<file path="config.mk">
export PLATFORM = ihp-sg13g2
export DESIGN_NAME = pc_gen_unit
export DESIGN_NICKNAME = d
export VERILOG_FILES = /design/src/rtl/pc_gen_unit.sv
export SDC_FILE = /design/constraint.sdc
export NUM_CORES = 1
export LEC_CHECK = 0
export BUFFER_PORTS_ARGS = -buffer_cell sg13g2_buf_4
export CAP_MARGIN = 20
export CORE_AREA = 18 18 101 136
export CTS_CLUSTER_SIZE = 6
export DETAILED_ROUTE_END_ITERATION = 12
export DIE_AREA = 0 0 119 154
export PLACE_DENSITY = 0.86
export SETUP_SLACK_MARGIN = 0.3
export SYNTH_ARGS = -nofsm -noshare
export SYNTH_HDL_FRONTEND = slang
export SYNTH_SLANG_ARGS = --single-unit
</file>
<file path="constraint.sdc">
create_clock -name PCG_CLK -period 2.5 [get_ports PCG_CLK]
set_input_delay 0.25 -clock PCG_CLK [delete_from_list [all_inputs] [get_ports PCG_CLK]]
set_output_delay 0.25 -clock PCG_CLK [all_outputs]
set_load 0.005 [all_outputs]
</file>
<file path="src/rtl/pc_gen_unit.sv">
// Fetch-stage program-counter generator: prioritised redirects, halt, misalign flag.
// Optional return-address stack enabled by defining PCG_RAS_EN.
module pc_gen_unit #(
  parameter int unsigned     XLEN      = 32,
  parameter logic [XLEN-1:0] RESET_VEC = '0,
  parameter int unsigned     STEP      = 4,
  parameter int unsigned     NUM_REDIR = 3,
  parameter int unsigned     RAS_DEPTH = 4
) (
  input  logic                      PCG_CLK,
  input  logic                      PCG_RST,
  input  logic [NUM_REDIR-1:0]      PCG_REDIR_VLD,
  input  logic [NUM_REDIR*XLEN-1:0] PCG_REDIR_TGT,
  input  logic                      PCG_HALT,
  input  logic                      PCG_OUT_RDY,
  output logic                      PCG_OUT_VLD,
  output logic [XLEN-1:0]           PCG_OUT,
  output logic                      PCG_HALTED,
  output logic                      PCG_MISALIGN,
  input  logic                      PCG_RAS_PUSH,
  input  logic [XLEN-1:0]           PCG_RAS_ADDR,
  input  logic                      PCG_RAS_POP,
  output logic                      PCG_RAS_UFLOW
);

  localparam logic [XLEN-1:0] ALIGN_MASK = XLEN'(STEP - 1);
  localparam logic [XLEN-1:0] STEP_INC   = XLEN'(STEP);

  typedef enum logic [1:0] {ST_BOOT, ST_RUN, ST_HALT} state_e;

  state_e          state_q, state_d;
  logic [XLEN-1:0] pc_q, pc_d;
  logic            vld_q, vld_d;
  logic            halted_q, halted_d;
  logic            mis_q, mis_d;
  logic            active;
  logic            redir_any;
  logic [XLEN-1:0] redir_tgt;
  logic            ras_pop_hit;
  logic [XLEN-1:0] ras_top;

  assign active = (state_q != ST_BOOT);

  // Lowest-index valid redirect source wins
  always_comb begin
    redir_any = 1'b0;
    redir_tgt = '0;
    for (int unsigned i = 0; i < NUM_REDIR; i++) begin
      if (PCG_REDIR_VLD[i] && !redir_any) begin
        redir_any = 1'b1;
        redir_tgt = PCG_REDIR_TGT[i*XLEN +: XLEN];
      end
    end
  end

  always_comb begin
    state_d = state_q;
    pc_d    = pc_q;
    mis_d   = 1'b0;
    unique case (state_q)
      ST_BOOT: state_d = ST_RUN;
      ST_RUN:  if (PCG_HALT)  state_d = ST_HALT;
      ST_HALT: if (!PCG_HALT) state_d = ST_RUN;
      default: state_d = ST_BOOT;
    endcase
    if (active) begin
      if (redir_any) begin
        pc_d  = redir_tgt & ~ALIGN_MASK;
        mis_d = |(redir_tgt & ALIGN_MASK);
      end else if (ras_pop_hit) begin
        pc_d = ras_top;
      end else if (state_q == ST_RUN && vld_q && PCG_OUT_RDY) begin
        pc_d = pc_q + STEP_INC;
      end
    end
    vld_d    = (state_d == ST_RUN);
    halted_d = (state_d == ST_HALT);
  end

  always_ff @(posedge PCG_CLK or posedge PCG_RST) begin
    if (PCG_RST) begin
      state_q  <= ST_BOOT;
      pc_q     <= RESET_VEC;
      vld_q    <= 1'b0;
      halted_q <= 1'b0;
      mis_q    <= 1'b0;
    end else begin
      state_q  <= state_d;
      pc_q     <= pc_d;
      vld_q    <= vld_d;
      halted_q <= halted_d;
      mis_q    <= mis_d;
    end
  end

  assign PCG_OUT      = pc_q;
  assign PCG_OUT_VLD  = vld_q;
  assign PCG_HALTED   = halted_q;
  assign PCG_MISALIGN = mis_q;

`ifdef PCG_RAS_EN
  localparam int unsigned PW = $clog2(RAS_DEPTH);
  localparam int unsigned CW = $clog2(RAS_DEPTH + 1);

  logic [XLEN-1:0] ras_q [RAS_DEPTH];
  logic [PW-1:0]   ptr_q, ptr_d, wr_idx;
  logic [CW-1:0]   cnt_q, cnt_d;
  logic            wr_en;
  logic            uflow_q, uflow_d;

  // ptr_q addresses the top entry; pushing past full wraps onto the oldest slot
  always_comb begin
    ptr_d       = ptr_q;
    cnt_d       = cnt_q;
    wr_en       = 1'b0;
    wr_idx      = ptr_q;
    uflow_d     = 1'b0;
    ras_pop_hit = active && PCG_RAS_POP && (cnt_q != '0);
    ras_top     = ras_q[ptr_q];
    if (active) begin
      if (PCG_RAS_PUSH && ras_pop_hit) begin
        wr_en = 1'b1;
      end else if (PCG_RAS_PUSH) begin
        wr_en  = 1'b1;
        ptr_d  = ptr_q + PW'(1);
        wr_idx = ptr_q + PW'(1);
        if (cnt_q != CW'(RAS_DEPTH)) cnt_d = cnt_q + CW'(1);
      end else if (ras_pop_hit) begin
        ptr_d = ptr_q - PW'(1);
        cnt_d = cnt_q - CW'(1);
      end
      uflow_d = PCG_RAS_POP && (cnt_q == '0);
    end
  end

  always_ff @(posedge PCG_CLK or posedge PCG_RST) begin
    if (PCG_RST) begin
      ptr_q   <= '0;
      cnt_q   <= '0;
      uflow_q <= 1'b0;
    end else begin
      ptr_q   <= ptr_d;
      cnt_q   <= cnt_d;
      uflow_q <= uflow_d;
    end
  end

  always_ff @(posedge PCG_CLK) begin
    if (wr_en) ras_q[wr_idx] <= PCG_RAS_ADDR;
  end

  assign PCG_RAS_UFLOW = uflow_q;
`else
  logic unused_ras;
  assign unused_ras    = (^{PCG_RAS_PUSH, PCG_RAS_POP, PCG_RAS_ADDR}) ^ (RAS_DEPTH == 0);
  assign ras_pop_hit   = 1'b0;
  assign ras_top       = '0;
  assign PCG_RAS_UFLOW = 1'b0;
`endif

endmodule

</file>
==> results of run 1 <==
-- routing by layer --
layer / global-route usage [%] / wire, um / share of wire (%) / up-vias
Metal1: - / - / - / 1667
Metal2: 29.8 / 8090 / 58 / 1429
Metal3: 13.3 / 5080 / 37 / 120
Metal4: 0.281 / 681 / 4.9 / 2
Metal5: 0 / 18 / 0.13 / -
-- path summary, 6_finish.rpt --
| check | endpoint | depth (start not counted) | slack, ps |
|---|---|---|---|
| min in group asynchronous | PCG_OUT[4] | 2 | 390 |
| max in group asynchronous | PCG_OUT[25] | 4 | 1640 |
| setup reg to reg | PCG_OUT[28] | 6 | 790 |
| hold / removal | state_q[0] | 2 | 180 |
| setup / recovery | PCG_OUT[28] | 6 | 790 |
| hold reg to reg | PCG_OUT[30] | 2 | 340 |
-- cells in the mapped netlist, drive strengths merged --
library cell and n:
dfrbpq 33, or2 1, xor2 1, and2 12, nor2b 10, a221oi 21, and3 3, mux2 1
or4 3, nand3 16, inv 9, a21o 2, or3 1, nand2b 3, nor3 13, tielo 1
o21ai 55, a21oi 20, buf 32, nor4 9, and4 3, nor2 34, nand2 18, nand3b 5
nand4 10, a22oi 32
-- power breakdown --
| group | switching, mW | internal [mW] | total, mW |
|---|---|---|---|
| clock | 0.135 | 0.140 | 0.275 |
| combinational | 0.415 | 0.495 | 0.909 |
| sequential | 0.225 | 1.07 | 1.29 |
-- cells by family after synthesis --
logic type	synth area share [%]
compound gates	29.5
other cells	0.158
flops	35.1
simple gates	28.3
mux	0.394
xor+xnor	0.315
buf+inv	6.26
-- sequential cells by signal (all words and copies together) (netlist names) --
name and cells:
PCG_OUT 30, PCG_MISALIGN 1, PCG_HALTED 1, state_q 1
-- placed cells by master (no fill, tap or decap), types with 8 or more instances in the layout --
cell type        netlist  layout
sg13g2_o21ai_1        55      55
sg13g2_nand2_1        18      18
sg13g2_a22oi_1        32      32
sg13g2_a221oi_1       21      21
sg13g2_nand3_1        16      16
sg13g2_nor2b_1        10      10
sg13g2_a21oi_1        20      20
sg13g2_nor4_1          8       8
sg13g2_buf_4           0     144
sg13g2_dfrbpq_1       33      33
sg13g2_nor2_1         34      34
sg13g2_nand4_1        10      10
sg13g2_nor3_1         12      12
sg13g2_buf_1          28      45
sg13g2_inv_1           9      16
sg13g2_and2_1         12      12
-- metrics by stage --
stage	total power [mW]	cell area [um2]	hold WS (ps)	cells
after global routing	2.64	6850	156	515
final	2.48	6850	180	515
after CTS	2.49	6850	170	515
after floorplan	1.63	4620	299	350
after global placement	2.18	6680	309	499
after detailed placement	2.22	6680	319	499
-- area by class of cell --
class	instances	area [um2]	share of cell area [%]
timing repair buffer	181	2300	33.5
tie	3	21.8	0.318
clock buffer	9	131	1.91
inverter	9	49.0	0.716
clock inverter	7	38.1	0.557
sequential	33	1620	23.6
multi-input combinational	273	2690	39.4
==> impl_summary.txt, run 1 <==
----------------------------------------------------
[STA]
  Number of max-fanout violations in the final report ... 0
  Maximum clock frequency ... 586 MHz
  RSZ-0062 raised after global routing ... false
  Max transition margin ... 85.1%
  Largest clock skew in the final design ... 5.13 ps
  Count of endpoints failing hold in the final timing report ... 0
  Final number of max-transition violations ... 0
  Least setup slack across all paths after layout ... 793 ps
  Final Cycle Share ... 68.3%
  Final worst path period need ... 1710 ps
  Setup Total Neg Slack ... 0 ps
  Worst-Margin Slew ... 373 ps
  Number of setup violations in the final report ... 0

[Clocking]
  Setup fix buffers added after clock tree synthesis ... 0
  Root buffer cell ... sg13g2_buf_4
  Register clock-pin slew on the reported worst setup and hold paths ... 40 ps
  Sinks on Clock Net ... 33
  CTS HTree Levels ... 3
  Post-CTS sizing ... 0
  Number of buffers inserted by hold repair at cts ... 0
  Insertion delay to the later sink of the worst-skew pair ... 220 ps
  Maximum count of clock buffers along a single path ... 2
  CTS tree ... done
  Num CTS Buffers ... 9

[Yosys]
  FF+latch count, synth ... 33
  Post-synthesis cell area ... 0.00461 mm2
  Largest cells by area after synthesis ... sg13g2_dfrbpq_1 (35%), sg13g2_o21ai_1 (11%), sg13g2_a22oi_1 (7.5%), sg13g2_a221oi_1 (6.6%), sg13g2_nor2_1 (5.4%)
  Synthesized instance count ... 348
  Post-synthesis area per instance ... 13.2 um2
  Yosys top cell by area ... sg13g2_dfrbpq_1
  Yosys warning count ... 1
  Sequential share of the synthesized area ... 35.1%
  Library cells used by synthesis ... 29
  Share of Yosys cell area claimed by the top area cell type ... 35.1%

[Final layout]
  Proportion of layout cells with a drive suffix above 1 ... 28.5%
  Total inserted antenna cells ... 0
  Layout Area Growth over Synthesis ... 48.6%
  Final core utilization ... 73.1%
  Fillers ... 477
  Final-stage net count ... 647

[Routing]
  Iteration-0 DRC Markers ... 266
  Number of nets with antenna violations after routing ... 0
  WL final ... 13900 um
  Post-DR wirelength/cell ... 26.9 um
  Total via count after detailed routing ... 3218
  Drc violations ... 0
  First-pass iteration count of the detailed router ... 4
  Vias per inst ... 6.25

[Critical path]
  Maximum fanout encountered on the critical timing path ... 8
  Buf/Inv on CP ... 1
  Arrival time of data at the critical path endpoint ... 1810 ps
  Type of the setup path with the least slack ... flip-flop to flip-flop
  Critical path endpoint category ... flip-flop
  Worst path required time ... 2610 ps
  Nature of the critical path startpoint ... flip-flop
  Startpoint of the lowest-slack register-to-register path ... PCG_OUT[3]
  Sequence of cells on the critical path ... nand4_1 > nor4_2 > buf_1 > nand3_1 > and3_1 > or4_1
  Origin of the worst setup path ... PCG_OUT[3]
  Family of cells with the greatest summed delay on the critical path ... simple AND/OR/NAND/NOR gates
  Master of the slowest instance on the critical path ... sg13g2_nor4_2
  Largest stage delay on the critical path ... 360 ps

[Floorplanning]
  Initial core utilization ... 49.2%
  Number of tap instances ... 0
  Die footprint ... 0.0183 mm2
  Std-Cell Rows ... 30
  Count of pins on the block boundary ... 173
  Vertical die dimension ... 154 um
  Total core area ... 0.00936 mm2
  Die Wd ... 119 um

[Power and ir drop]
  Leak pwr ... 206 nW
  Maximum vdd ir drop ... 6.80 mV
  Power density relative to cell area ... 362 mW/mm2

[Worst hold path]
  Hold/Removal Path Class ... input pin to flip-flop
  Startpoint of the tightest hold check path ... PCG_HALT

[Place]
  Placer congestion estimate ... 0.566
  Detailed placement HPWL ... 11700 um
  Count of port buffers added during placement ... 135
  Setup slack at placement ... 815 ps

[Run status]
  Outcome ... completed

[Global route]
  First-pass GRT wire length ... 21000 um
  Global router's overall resource usage ... 10.3%
  Antenna violations before repair ... 0
  Largest net degree at the start of global routing ... 9
  Grt total ovfl ... 0
  Via count of the first global-routing pass ... 3078

[Job]
  Max capacitance violation total ... 0

----------------------------------------------------
Power figures use the tool's default switching activity.
==> inputs of run 2 (changes only) <==
Settings changed: CORE_AREA 18 18 101 136 to 18 18 108 146, DIE_AREA 0 0 119 154 to 0 0 126 164, PLACE_DENSITY 0.86 to 0.78.
Clock period 2.5 ns to 1.53 ns, I/O delays scaled along.
==> impl_summary.txt, run 2 (same netlist as run 1, synthesis figures left out) <==
----------------------------------------------------
[Run status]
  Outcome ... completed

[Routing]
  Post-DR wirelength/cell ... 27.2 um (+0.93%)
  First-pass iteration count of the detailed router ... 4 (unchanged)
  Total via count after detailed routing ... 3519 (+9.4%)
  Vias per inst ... 6.28 (+0.57%)
  Drc violations ... 0 (unchanged)
  Iteration-0 DRC Markers ... 197 (-26%)
  WL final ... 15200 um (+9.7%)
  Number of nets with antenna violations after routing ... 0 (unchanged)

[STA]
  Count of endpoints failing hold in the final timing report ... 0 (unchanged)
  Setup Total Neg Slack ... 0 ps (unchanged)
  Number of max-fanout violations in the final report ... 0 (unchanged)
  Number of setup violations in the final report ... 0 (unchanged)
  Final number of max-transition violations ... 0 (unchanged)
  Final Cycle Share ... 87.1% (+19 points)
  Largest clock skew in the final design ... 6.08 ps (+0.946 ps)
  Final worst path period need ... 1330 ps (-375 ps)
  RSZ-0062 raised after global routing ... true
  Worst-Margin Slew ... 287 ps (-86.0 ps)
  Maximum clock frequency ... 750 MHz (+28%)
  Max transition margin ... 88.6% (+3.4 points)

[Global route]
  Antenna violations before repair ... 0 (unchanged)
  Global router's overall resource usage ... 10.2% (-0.091 points)
  Largest net degree at the start of global routing ... 9 (unchanged)
  Grt total ovfl ... 0 (unchanged)
  Via count of the first global-routing pass ... 3377 (+9.7%)
  First-pass GRT wire length ... 23500 um (+12%)

[Floorplanning]
  Count of pins on the block boundary ... 173 (unchanged)
  Initial core utilization ... 41.1% (-8.1 points)
  Die footprint ... 0.0207 mm2 (+13%)
  Vertical die dimension ... 164 um (+6.5%)
  Total core area ... 0.0112 mm2 (+20%)
  Std-Cell Rows ... 33 (+10%)
  Die Wd ... 126 um (+5.9%)
  Number of tap instances ... 0 (unchanged)

[Clocking]
  Root buffer cell ... sg13g2_buf_4
  Number of buffers inserted by hold repair at cts ... 0 (unchanged)
  CTS tree ... done
  Register clock-pin slew on the reported worst setup and hold paths ... 40 ps (about the same)
  Maximum count of clock buffers along a single path ... 2 (unchanged)
  Insertion delay to the later sink of the worst-skew pair ... 230 ps (about the same)
  Num CTS Buffers ... 9 (unchanged)
  Sinks on Clock Net ... 33 (unchanged)
  CTS HTree Levels ... 3 (unchanged)

[Critical path]
  Maximum fanout encountered on the critical timing path ... 5 (-3)
  Nature of the critical path startpoint ... flip-flop
  Critical path endpoint category ... flip-flop
  Worst path required time ... 1640 ps (-970 ps)
  Arrival time of data at the critical path endpoint ... 1450 ps (-360 ps)
  Type of the setup path with the least slack ... flip-flop to flip-flop

[Place]
  Count of port buffers added during placement ... 135 (unchanged)
  Placer congestion estimate ... 0.612 (+8.0%)
  Detailed placement HPWL ... 12300 um (+5.3%)

[Power and ir drop]
  Power density relative to cell area ... 581 mW/mm2 (+61%)
  Leak pwr ... 299 nW (+45%)
  Maximum vdd ir drop ... 8.93 mV (+31%)

[Final layout]
  Total inserted antenna cells ... 0 (unchanged)
  Proportion of layout cells with a drive suffix above 1 ... 34.3% (+5.7 points)
  Layout Area Growth over Synthesis ... 59.6%
  Most frequent standard cell in the layout excluding fill and tap cells ... sg13g2_buf_4
  Final-stage net count ... 692 (+7.0%)
  Final core utilization ... 65.7% (-7.4 points)
  Commonest non-fill, non-tap cells in the layout ... sg13g2_buf_4 (144), sg13g2_buf_1 (68), sg13g2_o21ai_1 (55), sg13g2_nor2_1 (33), sg13g2_a22oi_1 (32)
  Number of flip-flops in the largest register ... 30 (unchanged)

[Worst hold path]
  Hold/Removal Path Class ... input pin to flip-flop

[Job]
  Max capacitance violation total ... 0 (unchanged)

----------------------------------------------------
==> run 2: cell types whose count changed in the layout (fill, tap and decap cells not counted), moves of 3 or more <==
cell             change
sg13g2_buf_1        +23
sg13g2_buf_2        +18
sg13g2_buf_8         +4
sg13g2_dfrbpq_1     -13
sg13g2_dfrbpq_2     +13
sg13g2_nor4_1        -3
sg13g2_nor4_2        +3
==> run 2: cell type report <==
type | count | area, um2
multi-input cells | 273 | 2750
clock buffers | 9 | 131
repair buffers | 226 | 2720
clock inverters | 7 | 38.1
inverters | 9 | 49.0
tie cells | 3 | 21.8
fillers | 586 | 3840
flip-flops and latches | 33 | 1640
==> run 2: what timing repair did <==
item                       in CTS  in global routing
setup endpoints to repair      26                 28
gates resized for setup        13                 16
setup buffers                  17                 10
pin swaps                       7                 12
==> run 2: final timing paths <==
path	from	to	slack (ps)	depth (start not counted)
max	PCG_OUT[16]	PCG_OUT[28]	200	7
min	PCG_HALT	PCG_HALTED	80	2
max reg2reg	PCG_OUT[16]	PCG_OUT[28]	200	7
min reg2reg	PCG_OUT[7]	PCG_OUT[7]	310	2
max in group asynchronous	PCG_RST	state_q[0]	850	4
min in group asynchronous	PCG_RST	PCG_OUT[15]	300	2
==> run 2: metal layers <==
layer,GRT usage (%),routed length (um),vias up
Metal4,0.443,876,2
Metal3,14.9,6480,138
Metal5,0,14,-
Metal2,27.3,7850,1618
Metal1,-,-,1761
==> run 2: metrics by stage <==
step	worst slack, ps	total power [mW]	hold WS (ps)	instance area (um2)	cells
2_1_floorplan	238	2.69	227	4630	350
3_3_place_gp	128	3.65	306	6840	517
3_5_place_dp	70.3	3.70	309	6840	517
4_1_cts	230	4.23	60.8	7190	550
5_1_grt	134	4.54	50.3	7350	560
6_report	197	4.27	76.1	7350	560
==> run 2: power by group <==
part	total, mW	switching [mW]	internal (mW)
Combinational	1.77	0.851	0.915
Clock	0.457	0.228	0.229
Sequential	2.05	0.274	1.77
==> run 2: critical path, cell delays in order (launching register included) <==
cell and delay, ps:
sg13g2_dfrbpq_2 200, sg13g2_nand4_1 190, sg13g2_nor4_2 210, sg13g2_buf_8 120, sg13g2_buf_1 80, sg13g2_nand3_1 120
sg13g2_and3_1 120, sg13g2_or4_1 180
==> inputs of run 3 (changes only) <==
Settings changed: CORE_AREA 18 18 108 146 to 18 18 104 141, DIE_AREA 0 0 126 164 to 0 0 122 159, PLACE_DENSITY 0.78 to 0.81.
Clock period 1.53 ns to 1.27 ns, I/O delays scaled along.
==> impl_summary.txt, run 3 (same netlist as run 1, synthesis figures left out) <==
----------------------------------------------------
[Final layout]
  Commonest non-fill, non-tap cells in the layout ... sg13g2_buf_4 (149), sg13g2_buf_1 (85), sg13g2_o21ai_1 (55), sg13g2_a22oi_1 (32), sg13g2_nor2_1 (32)
  Layout Cells excl Fill ... 586 (+4.6%)
  Number of flip-flops in the largest register ... 30 (unchanged)
  Most frequent standard cell in the layout excluding fill and tap cells ... sg13g2_buf_4
  Fillers ... 483 (-18%)
  Total inserted antenna cells ... 0 (unchanged)
  Final-stage net count ... 718 (+3.8%)
  Area of the multi-input gates ... 0.00280 mm2 (+1.6%)
  Sequential cell area in the final layout ... 0.00163 mm2 (-0.44%)
  Proportion of layout cells with a drive suffix above 1 ... 34.6% (+0.36 points)
  Layout Area Growth over Synthesis ... 66.4%

[Critical path]
  Largest stage delay on the critical path ... 210 ps (about the same)
  Critical path endpoint category ... flip-flop
  Worst reg2reg endpoint ... PCG_OUT[27]
  Maximum fanout encountered on the critical timing path ... 8 (+3)
  Family of cells with the greatest summed delay on the critical path ... simple AND/OR/NAND/NOR gates
  Nature of the critical path startpoint ... flip-flop
  Type of the setup path with the least slack ... flip-flop to flip-flop
  Startpoint of the lowest-slack register-to-register path ... PCG_OUT[4]
  Flop-to-flop setup slack ... -3 ps (-200 ps)
  Worst path required time ... 1360 ps (-280 ps)
  Worst r2r path cells ... 7 (unchanged)
  Sequence of cells on the critical path ... nand4_1 > nor4_2 > buf_4 > buf_8 > and2_1 > a221oi_1 > o21ai_1
  Buf/Inv on CP ... 2 (unchanged)
  Arrival time of data at the critical path endpoint ... 1360 ps (-90 ps)
  Master of the slowest instance on the critical path ... sg13g2_nor4_2

[Worst hold path]
  Worst Hold Depth ... 2 (unchanged)
  Startpoint of the tightest hold check path ... PCG_HALT
  Endpoint of the worst hold path ... state_q[0]
  Hold/Removal Path Class ... input pin to flip-flop

[Place]
  Placer congestion estimate ... 0.599 (-2.1%)
  Setup slack at placement ... -47.1 ps (-117 ps)
  Count of port buffers added during placement ... 135 (unchanged)
  Detailed placement HPWL ... 12700 um (+3.2%)
  Placed cells ... 543 (+5.0%)

[Routing]
  Vias per inst ... 6.28 (about the same)
  Number of nets with antenna violations after routing ... 0 (unchanged)
  Post-DR wirelength/cell ... 27.7 um (+1.9%)
  WL final ... 16200 um (+6.6%)
  Metal4 wire len ... 1010 um (+16%)
  Metal2 Routed Length ... 8810 um (+12%)
  First-pass iteration count of the detailed router ... 5 (+1)
  Iteration-0 DRC Markers ... 353 (+79%)
  Drc violations ... 0 (unchanged)
  Routed length on Metal3 ... 6380 um (-1.5%)
  Total via count after detailed routing ... 3682 (+4.6%)

[Global route]
  Metal2 Usage GRT ... 30.9% (+3.6 points)
  GRT busiest layer ... Metal2
  Metal3 layer usage reported by global route ... 15.1% (+0.23 points)
  Antenna violations before repair ... 0 (unchanged)
  Global router's overall resource usage ... 11.3% (+1.0 points)
  Grt total ovfl ... 0 (unchanged)
  Via count of the first global-routing pass ... 3486 (+3.2%)
  First-pass GRT wire length ... 24400 um (+4.1%)
  Largest net degree at the start of global routing ... 9 (unchanged)
  GR Util Metal4 ... 0.507% (+0.064 points)

[Power and ir drop]
  Fraction of power spent switching nets ... 32.0% (+0.35 points)
  Clk network pwr share ... 10.0% (-0.7 points)
  Logic gate share of total power ... 46.1% (+4.7 points)
  Total chip power ... 5.44 mW (+27%)
  Register share of total power ... 43.9% (-4.0 points)
  Leak pwr ... 233 nW (-22%)
  Maximum vdd ir drop ... 6.03 mV (-32%)
  Switching component of the power ... 1.74 mW (+29%)
  Design internal power ... 3.70 mW (+27%)
  Power density relative to cell area ... 709 mW/mm2 (+22%)

[STA]
  Least setup slack across all paths after layout ... -3.23 ps (-201 ps)
  Largest clock skew in the final design ... 7.32 ps (+1.24 ps)
  Count of endpoints failing hold in the final timing report ... 0 (unchanged)
  RSZ-0062 raised after global routing ... true
  Maximum clock frequency ... 785 MHz (+4.7%)
  Final worst path period need ... 1270 ps (-59.4 ps)
  Worst-Margin Slew ... 254 ps (-32.5 ps)
  Final Cycle Share ... 100% (+13 points)
  Number of max-fanout violations in the final report ... 0 (unchanged)
  Max transition margin ... 89.9% (+1.3 points)
  Final number of max-transition violations ... 0 (unchanged)
  Number of setup violations in the final report ... 2 (+2)

[Clocking]
  Sinks on Clock Net ... 33 (unchanged)
  Maximum count of clock buffers along a single path ... 2 (unchanged)
  Register clock-pin slew on the reported worst setup and hold paths ... 40 ps (about the same)
  Num CTS Buffers ... 9 (unchanged)
  Root buffer cell ... sg13g2_buf_4
  CTS tree ... done
  CTS HTree Levels ... 3 (unchanged)
  Insertion delay to the later sink of the worst-skew pair ... 230 ps (about the same)

[Run status]
  Outcome ... finished, violations left
  Violated checks ... negative setup slack

[Floorplanning]
  Vertical die dimension ... 159 um (-3.0%)
  Number of tap instances ... 0 (unchanged)
  Die Wd ... 122 um (-3.2%)
  Initial core utilization ... 44.6% (+3.4 points)
  Total core area ... 0.0103 mm2 (-7.7%)
  Std-Cell Rows ... 32 (-3.0%)
  Die footprint ... 0.0194 mm2 (-6.1%)
  Count of pins on the block boundary ... 173 (unchanged)

[Job]
  Max capacitance violation total ... 0 (unchanged)

----------------------------------------------------
run 3: cell count changes in the layout (fill, tap and decap cells not counted), sizes merged:
cell / delta
buf: +26
run 3: metal layers:
metal | share of wire (%) | up-vias
Metal5 | 0.15 | -
Metal2 | 54 | 1684
Metal4 | 6.2 | 4
Metal3 | 39 | 184
Metal1 | - | 1810
run 3: worst max path at each step:
stage,cells after the start,end,start,slack (ps)
2_1_floorplan,6,PCG_OUT[24],PCG_OUT[8],-20
3_3_place_gp,6,PCG_OUT[28],PCG_OUT[17],40
3_5_place_dp,6,PCG_OUT[21],PCG_OUT[13],-50
4_1_cts,7,PCG_OUT[27],PCG_OUT[10],10
5_1_grt,7,PCG_OUT[26],PCG_OUT[15],-90
6_report,7,PCG_OUT[27],PCG_OUT[4],-3
run 3: what timing repair did:
item / CTS / global route
hold endpoints to repair: 0 / 0
resized for setup: 32 / 18
endpoints found under the setup margin: 29 / 30
setup buffers: 20 / 7
hold buffers: 0 / 0
pin swaps: 17 / 17
run 3: worst register-to-register path, delay by kind of cell, from the launching register on:
family / cells / stage delay, ps
AND/OR/NAND/NOR: 3 / 500
buffers and inverters: 2 / 250
AO/OA/AOI/OAI: 2 / 200
flip-flops: 1 / 190
run 3: layout make-up:
| cell class | instances | share of cell area (%) |
|---|---|---|
| Clock inverter | 7 | 0.497 |
| Inverter | 9 | 0.639 |
| Tie cell | 3 | 0.284 |
| Timing Repair Buffer | 252 | 39.1 |
| Clock buffer | 9 | 1.70 |
| Multi-Input combinational cell | 273 | 36.5 |
| Sequential cell | 33 | 21.3 |
run 3: power by group through the flow:
stage / clock network (mW) / logic, mW / registers, mW
3_3_place_gp: 0 / 2.17 / 2.36
2_1_floorplan: 0 / 0.833 / 2.49
4_1_cts: 0.553 / 2.39 / 2.37
5_1_grt: 0.605 / 2.75 / 2.43
6_report: 0.542 / 2.51 / 2.39
3_5_place_dp: 0 / 2.23 / 2.38
run 3: stage by stage:
step                      instance area (um2)  TNS (ps)  util (%)  hold slack, ps
final                                    7670     -5.48      74.2            57.3
after global routing                     7670      -921      74.2            46.8
after CTS                                7500         0      72.6            43.5
after detailed placement                 7050     -47.1      68.2             289
after global placement                   7050         0      68.2             286
after floorplan                          4710     -27.4         -             201
